$ cat src/rtl/mpu6050_sample_sequencer.sv
// MPU6050 sample sequencer: wakes and configures the sensor over an I2C byte-master,
// then reads ACCEL_X/ACCEL_Y every sample tick, handling retries, timeouts and re-init.
module mpu6050_sample_sequencer #(
  parameter int unsigned PWRUP_CYC   = 1200000,
  parameter int unsigned SAMPLE_DIV  = 120000,
  parameter int unsigned TIMEOUT_CYC = 24000,
  parameter int unsigned RETRY_MAX   = 3,
  parameter logic [6:0]  DEV_ADDR    = 7'h68
) (
  input  logic               clk,
  input  logic               rst,
  output logic               i2c_req,
  output logic               i2c_rw,
  output logic [6:0]         i2c_dev,
  output logic [7:0]         i2c_reg,
  output logic [7:0]         i2c_wdata,
  input  logic               i2c_done,
  input  logic               i2c_nack,
  input  logic [7:0]         i2c_rdata,
  output logic signed [15:0] x_axis,
  output logic signed [15:0] y_axis,
  output logic               data_valid,
  output logic               init_done,
  output logic               err_flag,
  output logic               overrun
);

  localparam int PW_W = $clog2(PWRUP_CYC + 1);
  localparam int TK_W = $clog2(SAMPLE_DIV + 1);
  localparam int WD_W = $clog2(TIMEOUT_CYC + 1);
  localparam int RT_W = $clog2(RETRY_MAX + 1);

  typedef enum logic [2:0] {
    S_PWRUP, S_WAKE, S_CFG, S_IDLE, S_READ, S_PUBLISH
  } state_t;

  state_t            state, state_n;
  logic [PW_W-1:0]   pwr_cnt;
  logic [TK_W-1:0]   tick_cnt;
  logic [WD_W-1:0]   wd_cnt;
  logic [RT_W-1:0]   retry_cnt, retry_n;
  logic [1:0]        byte_idx, byte_n;
  logic              hold, hold_n;
  logic              gap;
  logic              init_n, err_n, ovr_n, pub;
  logic              tick, xfer_ok, xfer_fail, issue;
  logic [7:0]        shadow [4];

  assign i2c_dev   = DEV_ADDR;
  assign tick      = (state != S_PWRUP) && (tick_cnt == TK_W'(SAMPLE_DIV - 1));
  assign xfer_ok   = i2c_req && i2c_done && !i2c_nack;
  // done wins over a watchdog expiry landing on the same cycle
  assign xfer_fail = i2c_req && (i2c_done ? i2c_nack : (wd_cnt == WD_W'(TIMEOUT_CYC - 1)));
  assign issue     = (state == S_WAKE || state == S_CFG || state == S_READ) && !hold;

  always_comb begin
    state_n = state;
    byte_n  = byte_idx;
    retry_n = retry_cnt;
    hold_n  = hold;
    init_n  = init_done;
    err_n   = err_flag;
    ovr_n   = tick && (state == S_READ || state == S_PUBLISH);
    pub     = 1'b0;
    unique case (state)
      S_PWRUP: if (pwr_cnt == PW_W'(PWRUP_CYC - 1)) state_n = S_WAKE;
      S_WAKE, S_CFG: begin
        if (tick) hold_n = 1'b0;
        if (xfer_ok) begin
          if (state == S_WAKE) begin
            state_n = S_CFG;
          end else begin
            state_n = S_IDLE;
            init_n  = 1'b1;
            retry_n = '0;
          end
        end
      end
      S_IDLE: if (tick) begin
        state_n = S_READ;
        byte_n  = 2'd0;
      end
      S_READ: if (xfer_ok) begin
        if (byte_idx == 2'd3) state_n = S_PUBLISH;
        else                  byte_n  = byte_idx + 2'd1;
      end
      S_PUBLISH: begin
        pub     = 1'b1;
        retry_n = '0;
        state_n = S_IDLE;
      end
      default: state_n = S_PWRUP;
    endcase
    if (xfer_fail) begin
      if (retry_cnt == RT_W'(RETRY_MAX - 1)) begin
        err_n   = 1'b1;
        init_n  = 1'b0;
        retry_n = '0;
        hold_n  = 1'b0;
        state_n = S_WAKE;
      end else begin
        retry_n = retry_cnt + RT_W'(1);
        // a failed read abandons the burst; a failed init write waits for a tick
        if (state == S_READ) state_n = S_IDLE;
        else                 hold_n  = 1'b1;
      end
    end
  end

  always_ff @(posedge clk or negedge rst) begin
    if (!rst) begin
      state      <= S_PWRUP;
      byte_idx   <= 2'd0;
      retry_cnt  <= '0;
      hold       <= 1'b0;
      init_done  <= 1'b0;
      err_flag   <= 1'b0;
      overrun    <= 1'b0;
      data_valid <= 1'b0;
    end else begin
      state      <= state_n;
      byte_idx   <= byte_n;
      retry_cnt  <= retry_n;
      hold       <= hold_n;
      init_done  <= init_n;
      err_flag   <= err_n;
      overrun    <= ovr_n;
      data_valid <= pub;
    end
  end

  always_ff @(posedge clk or negedge rst) begin
    if (!rst) begin
      pwr_cnt  <= '0;
      tick_cnt <= '0;
    end else if (state == S_PWRUP) begin
      pwr_cnt <= pwr_cnt + PW_W'(1);
    end else begin
      tick_cnt <= tick ? '0 : tick_cnt + TK_W'(1);
    end
  end

  // Handshake: request fields frozen while req is high, one idle cycle after each completion
  always_ff @(posedge clk or negedge rst) begin
    if (!rst) begin
      i2c_req   <= 1'b0;
      i2c_rw    <= 1'b0;
      i2c_reg   <= 8'h00;
      i2c_wdata <= 8'h00;
      wd_cnt    <= '0;
      gap       <= 1'b0;
    end else if (i2c_req) begin
      if (xfer_ok || xfer_fail) begin
        i2c_req <= 1'b0;
        gap     <= 1'b1;
      end else begin
        wd_cnt <= wd_cnt + WD_W'(1);
      end
    end else if (gap) begin
      gap <= 1'b0;
    end else if (issue) begin
      i2c_req   <= 1'b1;
      i2c_rw    <= (state == S_READ);
      i2c_wdata <= 8'h00;
      wd_cnt    <= '0;
      unique case (state)
        S_WAKE:  i2c_reg <= 8'h6B;
        S_CFG:   i2c_reg <= 8'h1C;
        default: i2c_reg <= 8'h3B + {6'd0, byte_idx};
      endcase
    end
  end

  always_ff @(posedge clk) begin
    if (state == S_READ && xfer_ok) shadow[byte_idx] <= i2c_rdata;
  end

  always_ff @(posedge clk or negedge rst) begin
    if (!rst) begin
      x_axis <= '0;
      y_axis <= '0;
    end else if (pub) begin
      x_axis <= signed'({shadow[0], shadow[1]});
      y_axis <= signed'({shadow[2], shadow[3]});
    end
  end

endmodule

$ cat config.mk
export PLATFORM = ihp-sg13g2
export DESIGN_NAME = mpu6050_sample_sequencer
export DESIGN_NICKNAME = d
export VERILOG_FILES = /design/src/rtl/mpu6050_sample_sequencer.sv
export SDC_FILE = /design/constraint.sdc
export NUM_CORES = 1
export LEC_CHECK = 0
export BUFFER_PORTS_ARGS = -buffer_cell sg13g2_buf_1
export CORE_MARGIN = 20
export CORE_UTILIZATION = 52
export CTS_BUF_LIST = sg13g2_buf_16
export DETAILED_ROUTE_END_ITERATION = 16
export PLACE_DENSITY_LB_ADDON = 0.25
export SLEW_MARGIN = 20
export SYNTH_ARGS = -nofsm -noshare
export SYNTH_HDL_FRONTEND = slang
export SYNTH_SLANG_ARGS = --single-unit
export TNS_END_PERCENT = 50
$ cat constraint.sdc
create_clock -name clk -period 1.13 [get_ports clk]
set_input_delay 0.0565 -clock clk [delete_from_list [all_inputs] [get_ports clk]]
set_output_delay 0.0565 -clock clk [all_outputs]
set_load 0.01 [all_outputs]
==> results.md, run 1 <==
- Status: finished, violations left
- Failing checks: max-fanout violations, negative setup slack
- CP Data Required Time: 1300 ps
- Detailed placer's ending HPWL: 15000 um
- CTS Buf Count: 49
- Filler instances: 824
- Sequential power share: 43.9%
- RR Endpoint: shadow[1][1]$_DFFE_PP_
- Fmax: 0.846 GHz
- Rows: 38
- Pleak: 497 nW
- Syn_area_per_cell: 20.3 um2
- Antenna Cells: 0
- Non-Filler Instances: 851
- Total Routing Usage GR: 7.77%
- Final Hold Violating Endpoints: 0
- Post-route ant nets: 0
- WL/cell: 25.0 um
- First-pass GRT wire length: 32700 um
- Vias per cell: 5.88
- Crit path max fanout: 8
- Clock network power share: 50.6%
- Tap cells: 0
- Max stage delay on crit path: 190 ps
- Multi-input logic area: 4300 um2
- Skew final: 18.0 ps
- Clock sink count: 139
- Total gr overflow: 0
- Most Frequent Cell on Critical Path: nand3b_1
- Worst-case vdd ir drop: 0.0245 V
- Metal3 WL: 8960 um
- DRC: 0
- FF-to-FF Start: i2c_req$_DFF_PN0_
- P_int: 13.9 mW
- Final Net Count: 854
- Max reg flops: 32
- Top delay family on crit path: buffers and inverters
- Worst Hold Depth: 2
- Sw Share: 16.4%
- Number of setup violations in the final report: 21
- Overall power: 16.6 mW
- Worst path arrival time: 1360 ps
- Biggest register: shadow
- CTS root buf: buf_16
- Hold Crit Endpoint: shadow[3][2]$_DFFE_PP_
- Share of cells above drive strength 1: 16.8%
- CTS tree: done
- Post-synthesis sequential area ratio: 58.6%
- Cells on worst reg2reg path: 8
- Initial core utilization: 54.2%
- Psw: 2.72 mW
- WP buf/inv: 4
- DR iter-0 viols: 376
- Clock latency on the worst-skew pair: 290 ps
- Slew Limit Fails: 0
- R2R setup slack: -50 ps
- Yosys reg bits: 139
- H-tree Lvls: 5
- Top Registers: shadow x32, pwr_cnt x21, tick_cnt x17
- Vias post-DR: 5000
- DRT Metal2 WL: 11700 um
- Commonest non-fill, non-tap cell in the layout: buf_1
- Critical path's slowest cell: dfrbpq_2
- Final setup margin: -51.9 ps
- Pin count of the biggest net entering global routing: 17
- Distinct cells, synth: 38
- Max-cap violations: 0
- Clock Pin Slew Worst Setup and Hold Paths: 20 ps
- Min cycle time layout: 1180 ps
- Max-fanout violation count: 1
- Measured slew at the worst slew-check pin: 279 ps
- Max Root-Sink Buffers: 3
- IO Pins: 73
- Drt pass-1 iters: 4
- YS warnings: 1
- Hold crit path type: input pin to register
- Initial antenna violation count: 0
- Syn-to-layout area delta: 37.0%
- RSZ-0062 raised after global routing: yes
- Die width: 189 um
- Startpoint Class: register
- Port buffer count: 56
- Hold WS: 34.0 ps
- Critical path class: register to register
- Metal4 wire len: 583 um
- Mapped Cells: 572
- DP Cell Count: 755
- PwrDens: 1040 nW/um2
- Die Y: 189 um
- DRT Wirelength: 21300 um
- Die area: 35900 um2
- Std-Cell Core Area: 21400 um2
- Commonest non-fill, non-tap cells in the layout: 161 x buf_1, 125 x dfrbpq_1, 71 x mux2_1, 49 x buf_16, 39 x o21ai_1
- Slew headroom: 88.9%
- Crit path cell chain: nand3b_1 > buf_4 > nor3_2 > buf_2 > nand3b_1 > buf_8 > buf_1 > mux2_1
- Hold_sp: i2c_rdata[2]
- FF+latch area: 6830 um2
- Final GP Congestion: 0.511
- Finished Core Util: 74.3%
- Final Cycle Share: 105%
- Vias in the first global route: 5151
- Crit end category: register
- Post-Syn Area: 11600 um2
- Combinational share of power: 5.5%
## power groups by stage
stage          clock [mW]  combinational [mW]  sequential [mW]
6_report             8.38               0.918             7.27
5_1_grt              8.68                1.02             7.29
4_1_cts              8.44               0.836             7.26
3_5_place_dp            0               0.814             7.29
3_3_place_gp            0               0.781             7.28
2_1_floorplan           0               0.524             7.29
## cell usage after synthesis
master | number | area share [%]
nor2b_2 | 1 | 0.11
nand2b_2 | 1 | 0.12
tielo | 1 | 0.062
a22oi_1 | 6 | 0.56
nor3_1 | 15 | 1.2
xor2_1 | 8 | 1.0
a21o_1 | 9 | 0.98
buf_1 | 31 | 1.9
buf_2 | 15 | 1.2
mux2_1 | 71 | 11
tiehi | 1 | 0.062
or3_1 | 2 | 0.22
nor2b_1 | 9 | 0.70
nor3_2 | 2 | 0.28
and4_2 | 2 | 0.28
and2_1 | 10 | 0.78
nand2_2 | 1 | 0.094
xnor2_1 | 24 | 3.0
a221oi_1 | 2 | 0.25
a21oi_1 | 16 | 1.2
nand4_1 | 14 | 1.3
nand3b_1 | 5 | 0.55
and4_1 | 3 | 0.37
buf_16 | 1 | 0.39
o21ai_1 | 39 | 3.0
or4_1 | 4 | 0.50
dfrbpq_1 | 139 | 59
inv_1 | 18 | 0.84
buf_4 | 4 | 0.50
nor4_1 | 6 | 0.56
nand3_1 | 29 | 2.3
inv_2 | 1 | 0.062
and3_1 | 5 | 0.55
nor4_2 | 2 | 0.37
or2_1 | 6 | 0.47
nand2b_1 | 12 | 0.94
nor2_1 | 23 | 1.4
nand2_1 | 34 | 2.1
## area by class of cell
| type | count | area share [%] |
|---|---|---|
| multi-input cells | 361 | 27.0 |
| repair buffers | 224 | 12.9 |
| clock inverters | 11 | 0.376 |
| clock buffers | 49 | 14.0 |
| tie cells | 48 | 2.19 |
| inverters | 19 | 0.684 |
| flip-flops and latches | 139 | 42.9 |
## repair_timing
item | CTS | global route
hold buffers | 3 | 4
pin swaps | 14 | 33
resized for setup | 14 | 41
hold endpoints to repair | 5 | 7
endpoints found under the setup margin | 36 | 74
setup buffers | 6 | 23
## how the worst max path moves through the flow
stage,startpoint,endpoint,depth (start not counted)
2_1_floorplan,wd_cnt[0]$_DFFE_PN0P_,wd_cnt[8]$_DFFE_PN0P_,10
3_3_place_gp,pwr_cnt[4]$_DFFE_PN0P_,pwr_cnt[13]$_DFFE_PN0P_,6
3_5_place_dp,wd_cnt[0]$_DFFE_PN0P_,wd_cnt[1]$_DFFE_PN0P_,8
4_1_cts,state[1]$_DFF_PN0_,pwr_cnt[11]$_DFFE_PN0P_,6
5_1_grt,wd_cnt[3]$_DFFE_PN0P_,wd_cnt[14]$_DFFE_PN0P_,8
6_report,i2c_req$_DFF_PN0_,shadow[1][1]$_DFFE_PP_,8
## per-stage QoR
stage | cell area, um2 | setup WS (ps) | TNS (ps)
finish | 15900 | -51.9 | -404
global route | 15900 | -97.8 | -2430
CTS | 15500 | -30.8 | -94.0
detailed placement | 13100 | -73.0 | -833
global placement | 13100 | -4.21 | -4.21
floorplan | 12000 | -51.8 | -543
## metal layers
metal	up-vias	part of all wire (%)	track usage (%)
Metal5	-	0	0
Metal4	0	2.7	0.0620
Metal3	117	42	12.2
Metal2	2285	55	19.7
Metal1	2598	-	-
## cells by family (layout without fill, tap and decap cells)
kind of cell	after synthesis	count (layout)	synth area share, %
buf+inv	70	303	4.90
flops	139	139	58.6
compound gates	72	72	6.09
mux	71	71	11.1
simple gates	186	186	15.2
other cells	2	48	0.125
xor+xnor	32	32	4.00
(Power assumes the default switching activity.)
==> run 2: changes to the inputs <==
--- a/config.mk
+++ b/config.mk
@@ -5,11 +5,10 @@
 export SDC_FILE = /design/constraint.sdc
 export NUM_CORES = 1
 export LEC_CHECK = 0
-export BUFFER_PORTS_ARGS = -buffer_cell sg13g2_buf_1
-export CORE_MARGIN = 20
-export CORE_UTILIZATION = 52
+export CORE_UTILIZATION = 56
 export CTS_BUF_LIST = sg13g2_buf_16
 export DETAILED_ROUTE_END_ITERATION = 16
+export DONT_BUFFER_PORTS = 1
 export PLACE_DENSITY_LB_ADDON = 0.25
 export SLEW_MARGIN = 20
 export SYNTH_ARGS = -nofsm -noshare
==> results.md, run 2 (same netlist as run 1, synthesis figures left out) <==
- Status: finished, violations left
- Failing checks: negative hold slack, max-fanout violations, negative setup slack
- CTS root buf: buf_16
- RSZ-0062 raised after global routing: yes
- RR Endpoint: wd_cnt[9]$_DFFE_PN0P_
- P_int: 13.8 mW
- Vias post-DR: 4627
- Total gr overflow: 0
- Clock network power share: 51.2%
- Startpoint Class: register
- Most Frequent Cell on Critical Path: buf_1
- Commonest non-fill, non-tap cells in the layout: 124 x dfrbpq_1, 83 x buf_1, 71 x mux2_1, 49 x buf_16, 39 x o21ai_1
- Pin count of the biggest net entering global routing: 108
- R2R setup slack: -110 ps
- Slew Limit Fails: 0
- Number of setup violations in the final report: 23
- Skew final: 9.98 ps
- Std-Cell Core Area: 20100 um2
- Combinational share of power: 4.8%
- H-tree Lvls: 5
- Drt pass-1 iters: 4
- Detailed placer's ending HPWL: 13000 um
- Crit path max fanout: 7
- Fmax: 0.804 GHz
- Initial core utilization: 57.9%
- DR iter-0 viols: 304
- Tap cells: 0
- Max stage delay on crit path: 190 ps
- Critical path's slowest cell: dfrbpq_2
- Sw Share: 16.5%
- Worst-case vdd ir drop: 0.00803 V
- FF+latch area: 6840 um2
- Overall power: 16.6 mW
- Sequential power share: 44.1%
- Die Y: 179 um
- CTS tree: done
- Measured slew at the worst slew-check pin: 229 ps
- Final Cycle Share: 110%
- Filler instances: 724
- Rows: 37
- CP Data Required Time: 1290 ps
- First-pass GRT wire length: 32000 um
- Final Hold Violating Endpoints: 107
- Max-cap violations: 0
- FF-to-FF Start: wd_cnt[3]$_DFFE_PN0P_
- Crit end category: register
- Worst path arrival time: 1410 ps
- Psw: 2.73 mW
- Initial antenna violation count: 0
- DRC: 0
- Total negative slack: -1010 ps
- WL/cell: 26.8 um
- Cells on worst reg2reg path: 8
- Biggest register: shadow
- Final GP Congestion: 0.526
- Vias per cell: 6.10
- Crit path cell chain: and3_1 > buf_1 > nand4_1 > buf_2 > buf_1 > o21ai_1 > a21oi_1 > a21o_1
- Hold Buf Count CTS: 9
- Max-fanout violation count: 1
- Syn-to-layout area delta: 30.6%
- Multi-input logic area: 4310 um2
- Final Net Count: 762
- Die width: 179 um
- Critical path class: register to register
- Hold crit path type: input pin to asynchronous set/reset pin
- Clock latency on the worst-skew pair: 280 ps
- Max Root-Sink Buffers: 3
- CTS Buf Count: 49
- Clock Pin Slew Worst Setup and Hold Paths: 20 ps
- Die area: 32100 um2
- Pleak: 458 nW
- DRT Wirelength: 20300 um
- Min cycle time layout: 1240 ps
- Total Routing Usage GR: 8.69%
- Hold WS: -118 ps
- IO Pins: 73
- Antenna Cells: 0
- Post-route ant nets: 0
- Final setup margin: -114 ps
- PwrDens: 1090 nW/um2
- Slew headroom: 90.9%
- Commonest non-fill, non-tap cell in the layout: dfrbpq_1
- Clock sink count: 139
- Max reg flops: 32
- Top Registers: shadow x32, pwr_cnt x21, tick_cnt x17
- Port buffer count: 0
- Share of cells above drive strength 1: 17.3%
- Vias in the first global route: 4846
## run 2: cell count changes in the layout (fill, tap and decap cells not counted), sizes merged
| cell | delta |
|---|---|
| buf | -94 |
| dlygate4sd3 | +2 |
## run 2: how the worst max path moves through the flow
stage | start | to | slack, ps | depth (start not counted)
global route | wd_cnt[5]$_DFFE_PN0P_ | wd_cnt[9]$_DFFE_PN0P_ | -170 | 8
global placement | state[2]$_DFF_PN0_ | i2c_reg[0]$_DFFE_PN0P_ | -7 | 7
floorplan | wd_cnt[0]$_DFFE_PN0P_ | wd_cnt[8]$_DFFE_PN0P_ | -50 | 10
finish | wd_cnt[3]$_DFFE_PN0P_ | wd_cnt[9]$_DFFE_PN0P_ | -110 | 8
detailed placement | state[1]$_DFF_PN0_ | shadow[0][1]$_DFFE_PP_ | -80 | 6
CTS | wd_cnt[6]$_DFFE_PN0P_ | wd_cnt[7]$_DFFE_PN0P_ | -20 | 7
## run 2: worst max-delay path, delay by kind of cell (launching register included)
family	cells	cell delay, ps
buffers and inverters	3	320
and+or+nand+nor	2	310
AOI/OAI and AO/OA	3	300
DFF	1	190
## run 2: area by class of cell
cell class / count / area share [%]
inverter: 19 / 0.705
multi-input combinational: 361 / 28.4
clock inverter: 11 / 0.395
sequential: 139 / 45.1
clock buffer: 49 / 14.6
timing repair buffer: 132 / 8.50
tie: 48 / 2.30
## run 2: metrics by stage
stage	hold slack, ps	worst slack (ps)	cell area [um2]	std cells	util, %
2_1_floorplan	154	-51.8	12000	618	-
3_3_place_gp	189	-6.66	12300	664	61.4
3_5_place_dp	189	-77.6	12300	664	61.4
4_1_cts	-95.4	-17.6	14800	740	73.9
5_1_grt	-126	-168	15200	759	75.6
6_report	-118	-114	15200	759	75.6
## run 2: repair_timing
item / in CTS / in global routing
gates resized for setup: 7 / 47
setup endpoints to repair: 34 / 82
cloned: 0 / 0
pin swaps: 9 / 38
hold endpoints to repair: 141 / 107
setup buffers: 7 / 19
## run 2: power groups by stage
stage          logic, mW  registers (mW)  clock network [mW]
2_1_floorplan      0.524            7.29                   0
3_3_place_gp       0.655            7.28                   0
3_5_place_dp       0.687            7.30                   0
4_1_cts            0.723            7.26                8.52
5_1_grt            0.880            7.31                8.78
6_report           0.787            7.29                8.48
## run 2: per-layer routing
layer / GRT usage (%) / part of all wire (%) / vias up / routed length [um]
Metal4: 0.0985 / 2.5 / 0 / 509
Metal2: 22.5 / 55 / 2125 / 11200
Metal3: 13.2 / 42 / 99 / 8560
Metal1: - / - / 2403 / -
Metal5: 0 / 0 / - / 0
==> run 3: changes to the inputs <==
--- a/config.mk
+++ b/config.mk
@@ -6,7 +6,6 @@
 export NUM_CORES = 1
 export LEC_CHECK = 0
 export CORE_UTILIZATION = 56
-export CTS_BUF_LIST = sg13g2_buf_16
 export DETAILED_ROUTE_END_ITERATION = 16
 export DONT_BUFFER_PORTS = 1
 export PLACE_DENSITY_LB_ADDON = 0.25
==> results.md, run 3 (same netlist as run 1, synthesis figures left out) <==
- Status: finished, violations left
- Failing checks: negative hold slack, max-fanout violations, negative setup slack
- Non-Filler Instances: 772
- Syn-to-layout area delta: 25.4%
- DR iter-0 viols: 223
- DP Cell Count: 664
- Cell area after placement: 12300 um2
- Final Hold Violating Endpoints: 107
- Die width: 179 um
- RR Endpoint: pwr_cnt[11]$_DFFE_PN0P_
- DRT Wirelength: 19400 um
- Total gr overflow: 0
- Die area: 32100 um2
- Clock latency on the worst-skew pair: 370 ps
- Pin count of the biggest net entering global routing: 108
- Final Net Count: 775
- Commonest non-fill, non-tap cell in the layout: dfrbpq_1
- Final GP Congestion: 0.526
- Clock Pin Slew Worst Setup and Hold Paths: 30 ps
- DRC: 0
- Vias in the first global route: 4745
- Post-route ant nets: 0
- Cells on worst reg2reg path: 6
- Antenna Cells: 0
- FF-to-FF Start: state[2]$_DFF_PN0_
- Std-Cell Core Area: 20100 um2
- Vias per cell: 6.00
- CTS root buf: buf_8
- Multi-input logic area: 4330 um2
- Detailed placer's ending HPWL: 13000 um
- Commonest non-fill, non-tap cells in the layout: 125 x dfrbpq_1, 95 x buf_1, 71 x mux2_1, 43 x buf_8, 39 x o21ai_1
- Worst-case vdd ir drop: 0.0284 V
- IO Pins: 73
- First-pass GRT wire length: 30600 um
- Max-fanout violation count: 1
- R2R setup slack: -60 ps
- Hold crit path type: input pin to asynchronous set/reset pin
- Clock sink count: 139
- Hold WS: -196 ps
- Pleak: 468 nW
- Startpoint Class: register
- Drt pass-1 iters: 4
- Tap cells: 0
- CTS Buf Count: 49
- PwrDens: 964 nW/um2
- Final Cycle Share: 105%
- Critical path class: register to register
- Max Root-Sink Buffers: 3
- H-tree Lvls: 5
- Slew headroom: 89.6%
- Skew final: 10.8 ps
- Max-cap violations: 0
- Min cycle time layout: 1190 ps
- Worst path arrival time: 1430 ps
- Port buffer count: 0
- Number of setup violations in the final report: 22
- Share of cells above drive strength 1: 17.6%
- Max reg flops: 32
- Finished Core Util: 72.6%
- WL/cell: 25.1 um
- Slew Limit Fails: 0
- Dpl ws: -77.6 ps
- Final setup margin: -55.3 ps
- Crit path max fanout: 4
- Measured slew at the worst slew-check pin: 260 ps
- CP Data Required Time: 1370 ps
- FF+latch area: 6830 um2
- RSZ-0062 raised after global routing: yes
- CTS tree: done
- Filler instances: 808
- Final instance area: 14600 um2
- Top Registers: shadow x32, pwr_cnt x21, tick_cnt x17
- Rows: 37
- Total Routing Usage GR: 8.25%
- Vias post-DR: 4631
- Biggest register: shadow
- Crit end category: register
- Die Y: 179 um
- Initial antenna violation count: 0
- Initial core utilization: 57.9%
- Hold Buf Count CTS: 10
- Fmax: 0.844 GHz
## run 3: changes by cell type in the layout (fill, tap and decap cells not counted), sizes merged
| cell | previous run | this run |
|---|---|---|
| buf | 172 | 184 |
| dlygate4sd3 | 9 | 10 |
## run 3: timing repair
action | 4_1_cts | 5_1_grt
endpoints found under the setup margin | 35 | 114
pin swaps | 8 | 40
resized for setup | 11 | 49
setup buffers | 9 | 29
endpoints found under the hold margin | 155 | 92
## run 3: final cells by class
| class | count | share of cell area (%) |
|---|---|---|
| flip-flops and latches | 139 | 46.9 |
| multi-input cells | 361 | 29.7 |
| clock buffers | 49 | 10.3 |
| repair buffers | 145 | 9.56 |
| tie cells | 48 | 2.39 |
| inverters | 19 | 0.722 |
| clock inverters | 11 | 0.411 |
## run 3: report_power, final
part	switching, mW	total [mW]	internal, mW
registers	0.144	7.27	7.12
logic	0.414	0.803	0.389
clock network	1.77	5.99	4.22
## run 3: how the worst max path moves through the flow
stage	start	endpoint
2_1_floorplan	wd_cnt[0]$_DFFE_PN0P_	wd_cnt[8]$_DFFE_PN0P_
3_3_place_gp	state[2]$_DFF_PN0_	i2c_reg[0]$_DFFE_PN0P_
3_5_place_dp	state[1]$_DFF_PN0_	shadow[0][1]$_DFFE_PP_
4_1_cts	wd_cnt[5]$_DFFE_PN0P_	wd_cnt[7]$_DFFE_PN0P_
5_1_grt	wd_cnt[3]$_DFFE_PN0P_	state[0]$_DFF_PN0_
6_report	state[2]$_DFF_PN0_	pwr_cnt[11]$_DFFE_PN0P_
## run 3: critical path, cell delays in order (launching register included)
cell and delay (ps):
dfrbpq_2 200, or3_1 170, nor3_2 130, and3_2 210
buf_2 110, nand4_1 130, xnor2_1 120
## run 3: stage by stage
stage	total power [mW]	TNS [ps]
global placement	7.94	-17.9
CTS	14.0	-398
finish	14.1	-453
detailed placement	7.99	-885
floorplan	7.81	-543
global route	14.5	-3940
## run 3: metal layers
metal / GRT usage [%] / wire (um) / vias to the layer above
Metal2: 20.7 / 10600 / 2132
Metal4: 0.0141 / 290 / 0
Metal3: 13.1 / 8520 / 62
Metal5: 0 / 0 / -
Metal1: - / - / 2437
